$ cat src/rtl/game_pkg.sv
// ---------------------------------------------------------------------------
// game_pkg : state codes, field widths and helpers shared by the game flow
// Rev 1.0
// ---------------------------------------------------------------------------
`default_nettype none

package game_pkg;

  localparam int LEVEL_W        = 2;
  localparam int LIVES_W        = 2;
  localparam int SCORE_W        = 16;
  localparam int NUM_LEVELS_DEF = 4;

  // Codes are fixed by the renderer; 7 is unused.
  typedef enum logic [2:0] {
    S_RUNNING   = 3'd0,
    S_GAME_OVER = 3'd1,
    S_WIN       = 3'd2,
    S_TITLE     = 3'd3,
    S_DYING     = 3'd4,
    S_LOAD      = 3'd5,
    S_FINISHED  = 3'd6
  } state_e;

  function automatic logic [SCORE_W-1:0] score_inc(input logic [SCORE_W-1:0] s);
    return (s == {SCORE_W{1'b1}}) ? s : s + SCORE_W'(1);
  endfunction

endpackage

`default_nettype wire

$ cat src/rtl/game_flow_controller_tick_timer.sv
// ---------------------------------------------------------------------------
// tick_timer : loadable tick countdown, expire flags a count of 1
// Rev 1.0
// ---------------------------------------------------------------------------
`default_nettype none

module tick_timer #(
  parameter int W = 8
) (
  input  logic         clk,
  input  logic         rst,
  input  logic         load_i,
  input  logic [W-1:0] load_val_i,
  input  logic         dec_i,
  output logic         expire_o
);

  logic [W-1:0] count_q, count_d;

  // A zero load would never expire, so it is promoted to a one-tick hold.
  always_comb begin
    count_d = count_q;
    if (load_i) begin
      count_d = (load_val_i == '0) ? W'(1) : load_val_i;
    end else if (dec_i && (count_q != '0)) begin
      count_d = count_q - W'(1);
    end
  end

  always_ff @(posedge clk) begin
    if (!rst) count_q <= '0;
    else      count_q <= count_d;
  end

  assign expire_o = (count_q == W'(1));

endmodule

`default_nettype wire

$ cat src/rtl/game_flow_controller.sv
// ---------------------------------------------------------------------------
// game_flow_controller : game state, level, lives, score and respawn sequencer
// Optional macro GAME_FLOW_CHECKPOINT_EN keeps the level on game-over restart.
// Rev 1.0
// ---------------------------------------------------------------------------
`default_nettype none

module game_flow_controller
  import game_pkg::*;
#(
  parameter int NUM_LEVELS  = NUM_LEVELS_DEF,
  parameter int START_LIVES = 3,
  parameter int DEATH_TICKS = 90,
  parameter int CLEAR_TICKS = 120,
  parameter int TIMER_W     = 8
) (
  input  logic               clk,
  input  logic               rst,
  input  logic               game_tick,
  input  logic               start_btn,
  input  logic               in_lava,
  input  logic               at_goal_region,
  input  logic               jump_landed_pulse,
  output logic [2:0]         game_state,
  output logic               freeze,
  output logic [LEVEL_W-1:0] level,
  output logic [LIVES_W-1:0] lives,
  output logic [SCORE_W-1:0] score,
  output logic               respawn_pulse,
  output logic               lava_reset_pulse,
  output logic               lava_boost_pulse
);

  localparam logic [LEVEL_W-1:0] LAST_LEVEL = LEVEL_W'(NUM_LEVELS - 1);
  localparam logic [LIVES_W-1:0] LIVES_INIT = LIVES_W'(START_LIVES);

  state_e               state_q, state_d;
  logic [LEVEL_W-1:0]   level_q, level_d;
  logic [LIVES_W-1:0]   lives_q, lives_d;
  logic [SCORE_W-1:0]   score_q, score_d;
  logic                 jump_seen_q, jump_seen_d;
  logic                 freeze_q;
  logic                 respawn_q, respawn_d;
  logic                 lava_reset_q, lava_reset_d;
  logic                 boost_q, boost_d;

  logic                 tmr_load;
  logic [TIMER_W-1:0]   tmr_val;
  logic                 tmr_dec;
  logic                 tmr_expire;

  tick_timer #(
    .W (TIMER_W)
  ) u_timer (
    .clk        (clk),
    .rst        (rst),
    .load_i     (tmr_load),
    .load_val_i (tmr_val),
    .dec_i      (tmr_dec),
    .expire_o   (tmr_expire)
  );

  always_comb begin
    state_d      = state_q;
    level_d      = level_q;
    lives_d      = lives_q;
    score_d      = score_q;
    jump_seen_d  = 1'b0;
    respawn_d    = 1'b0;
    lava_reset_d = 1'b0;
    boost_d      = 1'b0;
    tmr_load     = 1'b0;
    tmr_val      = '0;
    tmr_dec      = 1'b0;

    // Landings between ticks are remembered only while the player is live.
    if (state_q == S_RUNNING) jump_seen_d = jump_seen_q | jump_landed_pulse;

    if (game_tick) begin
      jump_seen_d = 1'b0;
      case (state_q)
        S_TITLE: begin
          if (start_btn) state_d = S_LOAD;
        end
        S_LOAD: begin
          respawn_d    = 1'b1;
          lava_reset_d = 1'b1;
          state_d      = S_RUNNING;
        end
        S_RUNNING: begin
          if (in_lava) begin
            if (lives_q > LIVES_W'(1)) begin
              lives_d  = lives_q - LIVES_W'(1);
              tmr_load = 1'b1;
              tmr_val  = TIMER_W'(DEATH_TICKS);
              state_d  = S_DYING;
            end else begin
              lives_d = '0;
              state_d = S_GAME_OVER;
            end
          end else if (at_goal_region) begin
            tmr_load = 1'b1;
            tmr_val  = TIMER_W'(CLEAR_TICKS);
            state_d  = S_WIN;
          end
          if (jump_seen_q || jump_landed_pulse) begin
            score_d = score_inc(score_q);
            boost_d = 1'b1;
          end
        end
        S_DYING: begin
          tmr_dec = 1'b1;
          if (tmr_expire) state_d = S_LOAD;
        end
        S_WIN: begin
          tmr_dec = 1'b1;
          if (tmr_expire) begin
            if (level_q == LAST_LEVEL) begin
              state_d = S_FINISHED;
            end else begin
              level_d = level_q + LEVEL_W'(1);
              state_d = S_LOAD;
            end
          end
        end
        S_GAME_OVER: begin
          if (start_btn) begin
`ifdef GAME_FLOW_CHECKPOINT_EN
            level_d = level_q;
`else
            level_d = '0;
`endif
            lives_d = LIVES_INIT;
            score_d = '0;
            state_d = S_LOAD;
          end
        end
        S_FINISHED: begin
          if (start_btn) begin
            level_d = '0;
            lives_d = LIVES_INIT;
            score_d = '0;
            state_d = S_LOAD;
          end
        end
        default: state_d = S_TITLE;
      endcase
    end
  end

  always_ff @(posedge clk) begin
    if (!rst) begin
      state_q      <= S_TITLE;
      level_q      <= '0;
      lives_q      <= LIVES_INIT;
      score_q      <= '0;
      jump_seen_q  <= 1'b0;
      freeze_q     <= 1'b1;
      respawn_q    <= 1'b0;
      lava_reset_q <= 1'b0;
      boost_q      <= 1'b0;
    end else begin
      state_q      <= state_d;
      level_q      <= level_d;
      lives_q      <= lives_d;
      score_q      <= score_d;
      jump_seen_q  <= jump_seen_d;
      freeze_q     <= (state_d != S_RUNNING);
      respawn_q    <= respawn_d;
      lava_reset_q <= lava_reset_d;
      boost_q      <= boost_d;
    end
  end

  assign game_state       = state_q;
  assign freeze           = freeze_q;
  assign level            = level_q;
  assign lives            = lives_q;
  assign score            = score_q;
  assign respawn_pulse    = respawn_q;
  assign lava_reset_pulse = lava_reset_q;
  assign lava_boost_pulse = boost_q;

endmodule

`default_nettype wire

$ cat config.mk
export PLATFORM = asap7
export DESIGN_NAME = game_flow_controller
export DESIGN_NICKNAME = d
export VERILOG_FILES = /design/src/rtl/game_pkg.sv /design/src/rtl/game_flow_controller_tick_timer.sv /design/src/rtl/game_flow_controller.sv
export SDC_FILE = /design/constraint.sdc
export NUM_CORES = 1
export LEC_CHECK = 0
export BUFFER_PORTS_ARGS = -buffer_cell BUFx2_ASAP7_75t_R
export CAP_MARGIN = 40
export CORE_MARGIN = 1
export CORE_UTILIZATION = 45
export CORNER = BC
export DETAILED_ROUTE_END_ITERATION = 10
export PLACE_DENSITY = 0.64
export REMOVE_ABC_BUFFERS = 1
export SKIP_LAST_GASP = 1
export SYNTH_ARGS = -nofsm -noshare
export SYNTH_HDL_FRONTEND = slang
export SYNTH_SLANG_ARGS = --single-unit
$ cat constraint.sdc
# times in ps, capacitances in fF
create_clock -name clk -period 530 [get_ports clk]
set_clock_uncertainty 15 [all_clocks]
set_input_delay 26.5 -clock clk [delete_from_list [all_inputs] [get_ports clk]]
set_output_delay 26.5 -clock clk [all_outputs]
set_load 2 [all_outputs]
==> flow_summary.toml, run 1 <==
[power]
p_per_area_nw_per_um2 = 5590
ir_worst_vdd_mv = 0.995
p_total_uw = 185
p_leak_nw = 22.0

[timing]
period_needed_ps = 254
max_freq_mhz = 3940
rsz0062_at_grt = "false"
finalHoldWorstSlack_ps = 5.81
final_hold_viol_count = 0
finalMaxSlewViolations = 0
final.setup.tns_ps = 0
setup_ws_ps = 276
setup_viol = 0
slew_headroom_pct = 75.8
fin_crit_sh_pct = 47.9
worst_pin_slew_ps = 77.4

[grt]
grt_pass1_wl_um = 879
grt_pass1_vias = 1981
globalRouteOverflowTotal = 0
grt_max_degree = 23
grt.total_usage_pct = 6.89

[clock_tree]
cts_buffers = 5
cts_resized = 0
htreeDepth = 2
clock_latency_ps = 39
clk_path_buf_depth = 2
root_buffer = "BUFx2"
clkTransAtPathRegs_ps = 24
cts_tree = "done"
clock-sinks = 35

[floorplanning]
start_util_pct = 46.3
die_w_um = 10.0
placementRows = 29
die_area_sq_um = 100
dieHeight_um = 10.0
core_area_sq_um = 62.6
io_pins = 34

[final_layout]
fin_util_pct = 52.8
antenna_cells = 0
syn_to_final_growth_pct = 14.0
drive_above_1_share_pct = 37.9
fin_nets = 279

[placed_design]
io_buffers = 33
gp_congestion = 0.545
place_ws_ps = 272
post-dp-hpwl_um = 398

[synth]
ys_seq_elements = 35
syn_area_sq_um = 29.0
synth-simple-area-share_pct = 27.8
synthAdderAreaFrac_pct = 0
ys_types = 32
yosysSeqAreaShare_pct = 35.2
yosysWarningCount = 1
synth_comb_area_leader = "simple AND/OR/NAND/NOR gates"
synth_area_per_cell_sq_um = 0.121
synth-compound-area-share_pct = 23.5
synth_xor_area_share_pct = 4.43
netlist_instances = 240

[routing]
routed_wl_um = 542
first_pass_iters = 2
drc = 0
vias_per_cell = 6.70
vias = 2211
drtIter0Drc = 41
antenna_left = 0
wl_per_cell_um = 1.64

[run_status]
status = "finished clean"

[critical_path]
crit_slowest_cell = "DFFHQNx1"
critPathMaxFanout = 11
critPathKind = "reg -> reg"
worst_setup_path_start_kind = "flop"
crit_required_ps = 546
cpPeakStageDelay_ps = 69
crit_chain = "AND3x1 -> AO21x1 -> OA222x2 -> OA21x2 -> XNOR2x2 -> AND2x2"
crit_buf_inv = 0
arrival_ps = 270
crit_family = "compound AO/OA/AOI/OAI gates"
cp-end-kind = "flop"

[min_path]
hp-class = "in -> reg"

[flow_run]
cap_violations = 0
## cells by family (layout without fill, tap and decap cells)
| family | count (synthesis) | after routing |
|---|---|---|
| compound gates | 62 | 62 |
| xor+xnor | 8 | 8 |
| buf+inv | 48 | 80 |
| flops | 35 | 35 |
| simple gates | 87 | 87 |
## worst paths after layout
path                       startpoint                         endpoint  slack (ps)  cells past startpoint
max          game_state[2]$_SDFF_PN0_            score[7]$_SDFFE_PN0P_         276                      6
min                               rst  u_timer.count_q[0]$_SDFFE_PN0P_           6                      2
max reg2reg  game_state[2]$_SDFF_PN0_            score[7]$_SDFFE_PN0P_         276                      6
min reg2reg    score[13]$_SDFFE_PN0P_           score[13]$_SDFFE_PN0P_          26                      1
## power by group
group          leakage (nW)  switching, mW  total, mW  internal (mW)
Combinational          15.9        0.00988     0.0186        0.00875
Clock                 0.533         0.0337     0.0637         0.0300
Sequential             5.58        0.00234      0.102          0.100
Total                  22.0         0.0459      0.185          0.139
## synth_stat cells
master / number / area share (%)
DFFHQNx1: 35 / 35
INVx1: 35 / 5.3
AND3x1: 17 / 5.1
OA21x2: 17 / 6.0
AO21x1: 16 / 4.8
NOR2x1: 15 / 4.5
AND2x2: 14 / 4.2
NAND2x1: 10 / 3.0
AND4x1: 9 / 3.2
OA211x2: 9 / 3.6
OR3x1: 8 / 2.4
XNOR2x2: 8 / 4.4
BUFx2: 6 / 1.5
AO32x1: 5 / 2.0
OAI21x1: 5 / 2.0
AOI21x1: 4 / 1.6
OR2x2: 4 / 1.2
AND5x1: 3 / 1.2
BUFx3: 3 / 0.91
AO221x1: 2 / 1.0
INVx2: 2 / 0.40
OR4x1: 2 / 0.70
OR5x1: 2 / 0.81
AO211x2: 1 / 0.81
BUFx4f: 1 / 0.40
BUFx6f: 1 / 0.50
NAND3x1: 1 / 0.55
OA222x2: 1 / 0.60
OA22x2: 1 / 0.50
OA33x2: 1 / 0.50
OR2x4: 1 / 0.40
OR3x4: 1 / 0.45
## repair_timing
item,4_1_cts,5_1_grt
hold buffers,2,1
setup buffers,0,0
hold endpoints to repair,2,1
## metrics by stage
| stage | area (sq um) | cells |
|---|---|---|
| after floorplan | 28.0 | 229 |
| after global placement | 32.1 | 320 |
| after detailed placement | 32.1 | 320 |
| after CTS | 33.0 | 329 |
| after global routing | 33.0 | 330 |
| final | 33.0 | 330 |
## registers in the layout (all words and copies together), names as in the netlist
signal            cells
lives                 2
level                 2
jump_seen_q           1
lava_reset_pulse      1
score                16
u_timer.count_q       8
lava_boost_pulse      1
freeze                1
game_state            3
## layout by cell type (no fill, tap or decap), drive strengths merged, types with 10 or more instances in the layout
cell type and n:
BUF 43, INV 37, DFFHQN 35, AND3 17
OA21 17, AO21 16, NOR2 15, AND2 14
NAND2 10
## routing by layer
| layer | vias up | part of all wire, % | GRT usage (%) | wire (um) |
|---|---|---|---|---|
| M4 | 34 | 9.8 | 2.37 | 53 |
| M7 | - | 0 | 0 | 0 |
| M2 | 1150 | 39 | 15.5 | 214 |
| M1 | 891 | - | - | - |
| M5 | 0 | 5.0 | 3.15 | 27 |
| M6 | 0 | 0 | 0 | 0 |
| M3 | 136 | 46 | 12.8 | 247 |
## cell type report
cell class	instances	area, sq um
well taps	58	1.69
inverters	37	1.65
repair buffers	36	2.62
flip-flops and latches	35	10.2
multi-input cells	157	16.2
fillers	386	29.5
clock buffers	7	0.714
Power figures use the tool's default switching activity.
==> run 2: changes to the inputs <==
--- a/config.mk
+++ b/config.mk
@@ -5,13 +5,14 @@
 export SDC_FILE = /design/constraint.sdc
 export NUM_CORES = 1
 export LEC_CHECK = 0
+export ABC_AREA = 1
 export BUFFER_PORTS_ARGS = -buffer_cell BUFx2_ASAP7_75t_R
 export CAP_MARGIN = 40
 export CORE_MARGIN = 1
 export CORE_UTILIZATION = 45
 export CORNER = BC
 export DETAILED_ROUTE_END_ITERATION = 10
-export PLACE_DENSITY = 0.64
+export PLACE_DENSITY = 0.65
 export REMOVE_ABC_BUFFERS = 1
 export SKIP_LAST_GASP = 1
 export SYNTH_ARGS = -nofsm -noshare
==> constraint.sdc (replaced) <==
# times in ps, capacitances in fF
create_clock -name clk -period 210 [get_ports clk]
set_clock_uncertainty 15 [all_clocks]
set_input_delay 10.5 -clock clk [delete_from_list [all_inputs] [get_ports clk]]
set_output_delay 10.5 -clock clk [all_outputs]
set_load 2 [all_outputs]
==> run 2 against run 1 <==
Net effect:
- critical path depth is 4 higher
- largest power group unchanged
- total power grew to 3.2 times the previous value
- the run now ends with setup timing unresolved
- sequential share of layout area is 9.1 points lower
- highest routed layer unchanged
- clock power grew to 2.6 times the previous value
- critical endpoint is now u_timer.count_q[5]$_SDFFE_PN0P_
- largest cell class unchanged
==> flow_summary.toml, run 2 <==
[floorplanning]
io_pins = 34
die_w_um = 11.0
placementRows = 33
start_util_pct = 45.8
dieHeight_um = 11.0
core_area_sq_um = 79.9
die_area_sq_um = 121

[grt]
globalRouteOverflowTotal = 0
grt_pass1_vias = 2654
grt_pass1_wl_um = 1140
grt_max_degree = 12
grt.total_usage_pct = 7.16

[critical_path]
crit_chain = "BUFx3 -> AND3x4 -> NAND2x2 -> NOR2x1 -> NAND2x1 -> NAND2x1 -> NOR2x1 -> BUFx3 -> AO21x1 -> AOI21x1"
critPathMaxFanout = 4
reg2reg_from = "game_state[0]$_SDFF_PN1_"
worst_setup_path_start_kind = "flop"
r2r_setup_slack_ps = -5
reg2reg_depth = 10
crit_slowest_cell = "DFFHQNx1"
crit_required_ps = 224
arrival_ps = 229
crit_buf_inv = 2
crit_family = "simple AND/OR/NAND/NOR gates"
rr_endpoint = "u_timer.count_q[5]$_SDFFE_PN0P_"
critPathKind = "reg -> reg"
cp-end-kind = "flop"
cpPeakStageDelay_ps = 46

[power]
p_leak_nw = 33.3
power_frac_comb_pct = 27.8
internal-power_uw = 409
p_per_area_nw_per_um2 = 12700
swShare_pct = 31.2
p_total_uw = 595
clockPowerShare_pct = 27.7
ir_worst_vdd_mv = 3.27
power_switching_uw = 186
p_seq_share_pct = 44.5

[routing]
first_pass_iters = 2
wl_per_cell_um = 1.44
antenna_left = 0
vias = 2681
vias_per_cell = 5.78
drtIter0Drc = 45
routed_wl_um = 669
drc = 0

[clock_tree]
clk_path_buf_depth = 2
clock_latency_ps = 39
htreeDepth = 2
clkTransAtPathRegs_ps = 25
clock-sinks = 35
cts_tree = "done"
root_buffer = "BUFx2"
cts_buffers = 5

[run_status]
status = "finished with violations"
violations = "setup timing"

[synth]
netlist_instances = 302
synth_common_cells = "40 x INVx1, 39 x NOR2x1, 35 x DFFHQNx1"
synth_area_per_cell_sq_um = 0.121
yosysTopAreaCell = "DFFHQNx1"
yosysWarningCount = 1
synth_ff_type = "DFFHQNx1"
yosysSeqAreaShare_pct = 27.9
yosysMostFrequentCell = "INVx1"
ys_seq_elements = 35
syn_area_sq_um = 36.6
yosysTopAreaCellShare_pct = 27.9
synth_area_leaders = "DFFHQNx1 28%, NOR2x1 9.3%, AOI21x1 8.3%"
ys_types = 33
synthArstFlopShare_pct = 0

[final_layout]
fin_nets = 405
largest_reg_flops = 16
drive_above_1_share_pct = 43.2
syn_to_final_growth_pct = 27.9
final_cell_mix = "48 x BUFx3, 46 x BUFx2, 40 x INVx1"
final_common_cell = "BUFx3"
antenna_cells = 0
fillCellCount = 450

[timing]
setup_ws_ps = -4.51
finalMaxSlewViolations = 0
setup_viol = 11
period_needed_ps = 215
slew_headroom_pct = 86.4
rsz0062_at_grt = "true"
max_freq_mhz = 4660
final_hold_viol_count = 0
worst_pin_slew_ps = 43.6
fin_crit_sh_pct = 102

[min_path]
min_from = "game_tick"
holdPathStages = 5
hp-class = "in -> reg"
hold_end = "freeze$_SDFF_PN1_"

[placed_design]
place_ws_ps = -4.96
post-dp-hpwl_um = 534
gp_congestion = 0.540
io_buffers = 33

[flow_run]
cap_violations = 0
[run 2: changes by cell type in the layout (fill, tap and decap cells not counted), sizes merged, moves of 6 or more]
cell and delta:
AND2 -6, AND4 -6, AOI21 +22, BUF +61, INV +13, NAND2 +39, NOR2 +29, OA21 -9
OA211 -9, OAI21 +11, OR3 -9
[run 2: what timing repair did]
action	4_1_cts	5_1_grt
endpoints found under the hold margin	10	0
setup buffers	2	1
pin swaps	1	17
hold buffers	8	0
setup endpoints to repair	22	25
resized for setup	3	1
[run 2: power groups by stage]
stage          registers [mW]  logic [mW]  clock network, mW
2_1_floorplan           0.280      0.0984                  0
3_3_place_gp            0.275       0.159                  0
3_5_place_dp            0.275       0.159                  0
4_1_cts                 0.265       0.166              0.167
5_1_grt                 0.265       0.172              0.173
6_report                0.265       0.165              0.165
[run 2: worst max-delay path by stage]
| stage | from | end | slack, ps | cells past startpoint |
|---|---|---|---|---|
| after CTS | game_state[0]$_SDFF_PN1_ | u_timer.count_q[5]$_SDFFE_PN0P_ | -4 | 10 |
| after floorplan | game_state[1]$_SDFF_PN1_ | score[11]$_SDFFE_PN0P_ | -67 | 8 |
| after global routing | game_state[0]$_SDFF_PN1_ | score[5]$_SDFFE_PN0P_ | -12 | 11 |
| final | game_state[0]$_SDFF_PN1_ | u_timer.count_q[5]$_SDFFE_PN0P_ | -5 | 10 |
| after detailed placement | game_state[1]$_SDFF_PN1_ | u_timer.count_q[5]$_SDFFE_PN0P_ | -5 | 9 |
| after global placement | game_state[0]$_SDFF_PN1_ | u_timer.count_q[1]$_SDFFE_PN0P_ | -1 | 10 |
[run 2: worst reg2reg max path, stage delays in order (launching register included)]
cell      delay [ps]
DFFHQNx1          46
BUFx3             16
AND3x4            23
NAND2x2            8
NOR2x1            11
NAND2x1           10
NAND2x1           18
NOR2x1            15
BUFx3             17
AO21x1            18
AOI21x1            8
[run 2: area by class of cell]
cell class,instances,area [sq um],share of cell area (%)
clock buffer,7,0.714,1.53
inverter,50,2.52,5.39
multi-input combinational,209,23.1,49.3
timing repair buffer,97,8.35,17.8
sequential,35,10.2,21.8
tap,66,1.92,4.11
[run 2: kinds of logic (layout without fill, tap and decap cells)]
| kind of cell | Yosys count | in the layout | share of synthesized area (%) |
|---|---|---|---|
| buffers and inverters | 58 | 154 | 9.56 |
| AOI/OAI and AO/OA | 66 | 66 | 20.0 |
| and+or+nand+nor | 135 | 135 | 39.1 |
| xor gates and xnor gates | 8 | 8 | 3.50 |
| DFF | 35 | 35 | 27.9 |
[run 2: routing by layer]
metal  track usage (%)  wire, um  share of wire [%]  up-vias
M1                   -         -                  -     1139
M7                   0         0                  0        -
M2                15.3       267                 40     1426
M5                1.77        16                2.4        0
M6                   0         0                  0        0
M4                2.33        45                6.7       20
M3                15.1       340                 51       96
[run 2: metrics by stage]
stage / utilization [%] / std cells / cell area, sq um / hold slack, ps / TNS [ps]
final: 58.6 / 464 / 46.8 / 1.18 / -19.0
after floorplan: - / 294 / 35.6 / -8.78 / -1214
after CTS: 58.4 / 463 / 46.7 / 0.0873 / -6.80
after global placement: 56.4 / 446 / 45.1 / 19.4 / -6.80
after detailed placement: 56.4 / 446 / 45.1 / 19.7 / -44.3
after global routing: 58.6 / 464 / 46.8 / 1.21 / -181
==> run 3: changes to the inputs <==
--- a/config.mk
+++ b/config.mk
@@ -5,14 +5,13 @@
 export SDC_FILE = /design/constraint.sdc
 export NUM_CORES = 1
 export LEC_CHECK = 0
-export ABC_AREA = 1
-export BUFFER_PORTS_ARGS = -buffer_cell BUFx2_ASAP7_75t_R
+export BUFFER_PORTS_ARGS = -buffer_cell BUFx4_ASAP7_75t_R
 export CAP_MARGIN = 40
 export CORE_MARGIN = 1
 export CORE_UTILIZATION = 45
 export CORNER = BC
 export DETAILED_ROUTE_END_ITERATION = 10
-export PLACE_DENSITY = 0.65
+export PLACE_DENSITY = 0.66
 export REMOVE_ABC_BUFFERS = 1
 export SKIP_LAST_GASP = 1
 export SYNTH_ARGS = -nofsm -noshare
==> run 3 against run 2 <==
Net effect:
- the flow still finishes with violations (setup timing)
- sequential power is 3% lower
- worst setup slack worse by 15 ps
- critical path depth is 4 lower
- core utilization is 5.6 points higher
- sequential share of layout area is 3.6 points higher
- fmax is 6.5% lower
- critical endpoint is now score[12]$_SDFFE_PN0P_
- first-iteration DRC count is 2.2% lower
- count of clock-buffer cells in the layout is 1 higher
==> flow_summary.toml, run 3 (synthesis results as in run 1) <==
[run_status]
status = "finished with violations"
violations = "setup timing"

[timing]
final.setup.tns_ps = -213
max_freq_mhz = 4360
finalMaxSlewViolations = 0
worst_pin_slew_ps = 38.2
setup_ws_ps = -19.3
rsz0062_at_grt = "true"
period_needed_ps = 229
slew_headroom_pct = 88.1
fin_crit_sh_pct = 109
setup_viol = 18
final_hold_viol_count = 0

[clock_tree]
cts_buffers = 5
clk_path_buf_depth = 2
cts_tree = "done"
clock_latency_ps = 39
htreeDepth = 2
clock-sinks = 35
root_buffer = "BUFx2"
clkTransAtPathRegs_ps = 25

[grt]
grt_max_degree = 16
globalRouteOverflowTotal = 0
grt.total_usage_pct = 7.96
grt_pass1_vias = 2355
grt_pass1_wl_um = 1020

[min_path]
hp-class = "in -> reg"

[critical_path]
crit_slowest_cell = "DFFHQNx1"
worst_setup_path_start_kind = "flop"
cpPeakStageDelay_ps = 41
crit_required_ps = 226
crit_buf_inv = 0
cp-end-kind = "flop"
crit_top_cell = "OR5x1"
critPathMaxFanout = 8
crit_family = "simple AND/OR/NAND/NOR gates"
arrival_ps = 245
critPathKind = "reg -> reg"
crit_chain = "OR5x1 -> OR5x1 -> OA222x2 -> OA21x2 -> NAND3x1 -> AND3x1"

[floorplanning]
die_w_um = 10.0
core_area_sq_um = 62.6
start_util_pct = 46.3
placementRows = 29
die_area_sq_um = 100
io_pins = 34
dieHeight_um = 10.0

[power]
internal-power_uw = 373
clockPowerShare_pct = 32.8
power_switching_uw = 123
power_frac_comb_pct = 15.6
swShare_pct = 24.8
ir_worst_vdd_mv = 3.94
p_per_area_nw_per_um2 = 12300
p_seq_share_pct = 51.6
p_leak_nw = 32.1

[final_layout]
antenna_cells = 0
final_cell_mix = "50 x BUFx3, 33 x INVx1, 33 x DFFHQNx1, 33 x BUFx4"
syn_to_final_growth_pct = 38.8
drive_above_1_share_pct = 51.5
largest_reg_flops = 16
final_common_cell = "BUFx3"
fin_nets = 344
fin_util_pct = 64.2

[placed_design]
io_buffers = 33
gp_congestion = 0.565
post-dp-hpwl_um = 465

[routing]
dr_wl_m4_um = 50
drc = 0
wl_per_cell_um = 1.59
wl_m3_um = 304
vias = 2519
routed_wl_um = 631
first_pass_iters = 4
drtIter0Drc = 44
m2_length_um = 253
vias_per_cell = 6.36
antenna_left = 0

[flow_run]
cap_violations = 0
-- run 3: metal layers --
layer | global-route usage, % | up-vias | share of wire (%)
M1 | - | 1023 | -
M2 | 17.6 | 1325 | 40
M3 | 15.7 | 147 | 48
M4 | 2.65 | 24 | 7.9
M5 | 2.85 | 0 | 3.6
M6 | 0 | 0 | 0
M7 | 0 | - | 0
-- run 3: path summary, 6_finish.rpt --
kind	start	slack, ps	depth (start not counted)	endpoint
min reg2reg	lives[1]$_SDFFE_PN1P_	31	2	lives[1]$_SDFFE_PN1P_
max reg2reg	score[3]$_SDFFE_PN0P_	-19	6	score[12]$_SDFFE_PN0P_
min	game_tick	5	4	lava_reset_pulse$_SDFF_PN0_
max	score[3]$_SDFFE_PN0P_	-19	6	score[12]$_SDFFE_PN0P_
-- run 3: worst min-delay path: stages --
cell and delay (ps):
BUFx2 11, BUFx4 20, BUFx3 17, AND4x1 13
-- run 3: metrics by stage --
stage	worst slack [ps]	instance area, sq um	total power, mW	hold slack, ps	instances
finish	-19.3	40.2	0.495	4.61	396
detailed placement	-26.4	37.0	0.329	26.7	364
global route	-23.5	40.2	0.507	2.96	396
floorplan	-34.4	28.0	0.300	-5.04	229
CTS	-17.8	39.4	0.490	2.46	390
global placement	-23.7	37.0	0.329	26.4	364
-- run 3: area by class of cell --
class	instances	area, sq um
inverter	37	1.68
clock buffer	8	0.744
tap	58	1.69
multi-input combinational	158	16.4
fill	360	22.4
sequential	35	10.2
timing repair buffer	100	9.49
-- run 3: power by group through the flow --
stage               Sequential (mW)  Clock [mW]  Combinational [mW]
finish                        0.256       0.162              0.0772
global route                  0.256       0.171              0.0797
CTS                           0.256       0.163              0.0708
detailed placement            0.266           0              0.0631
global placement              0.266           0              0.0630
floorplan                     0.268           0              0.0323
-- run 3: timing repair --
| item | 4_1_cts | 5_1_grt |
|---|---|---|
| endpoints found under the setup margin | 20 | 17 |
| hold buffers | 10 | 0 |
| setup buffers | 7 | 7 |
| hold endpoints to repair | 19 | 0 |
| pin swaps | 5 | 4 |
| cloned | 1 | 0 |
| resized for setup | 5 | 6 |
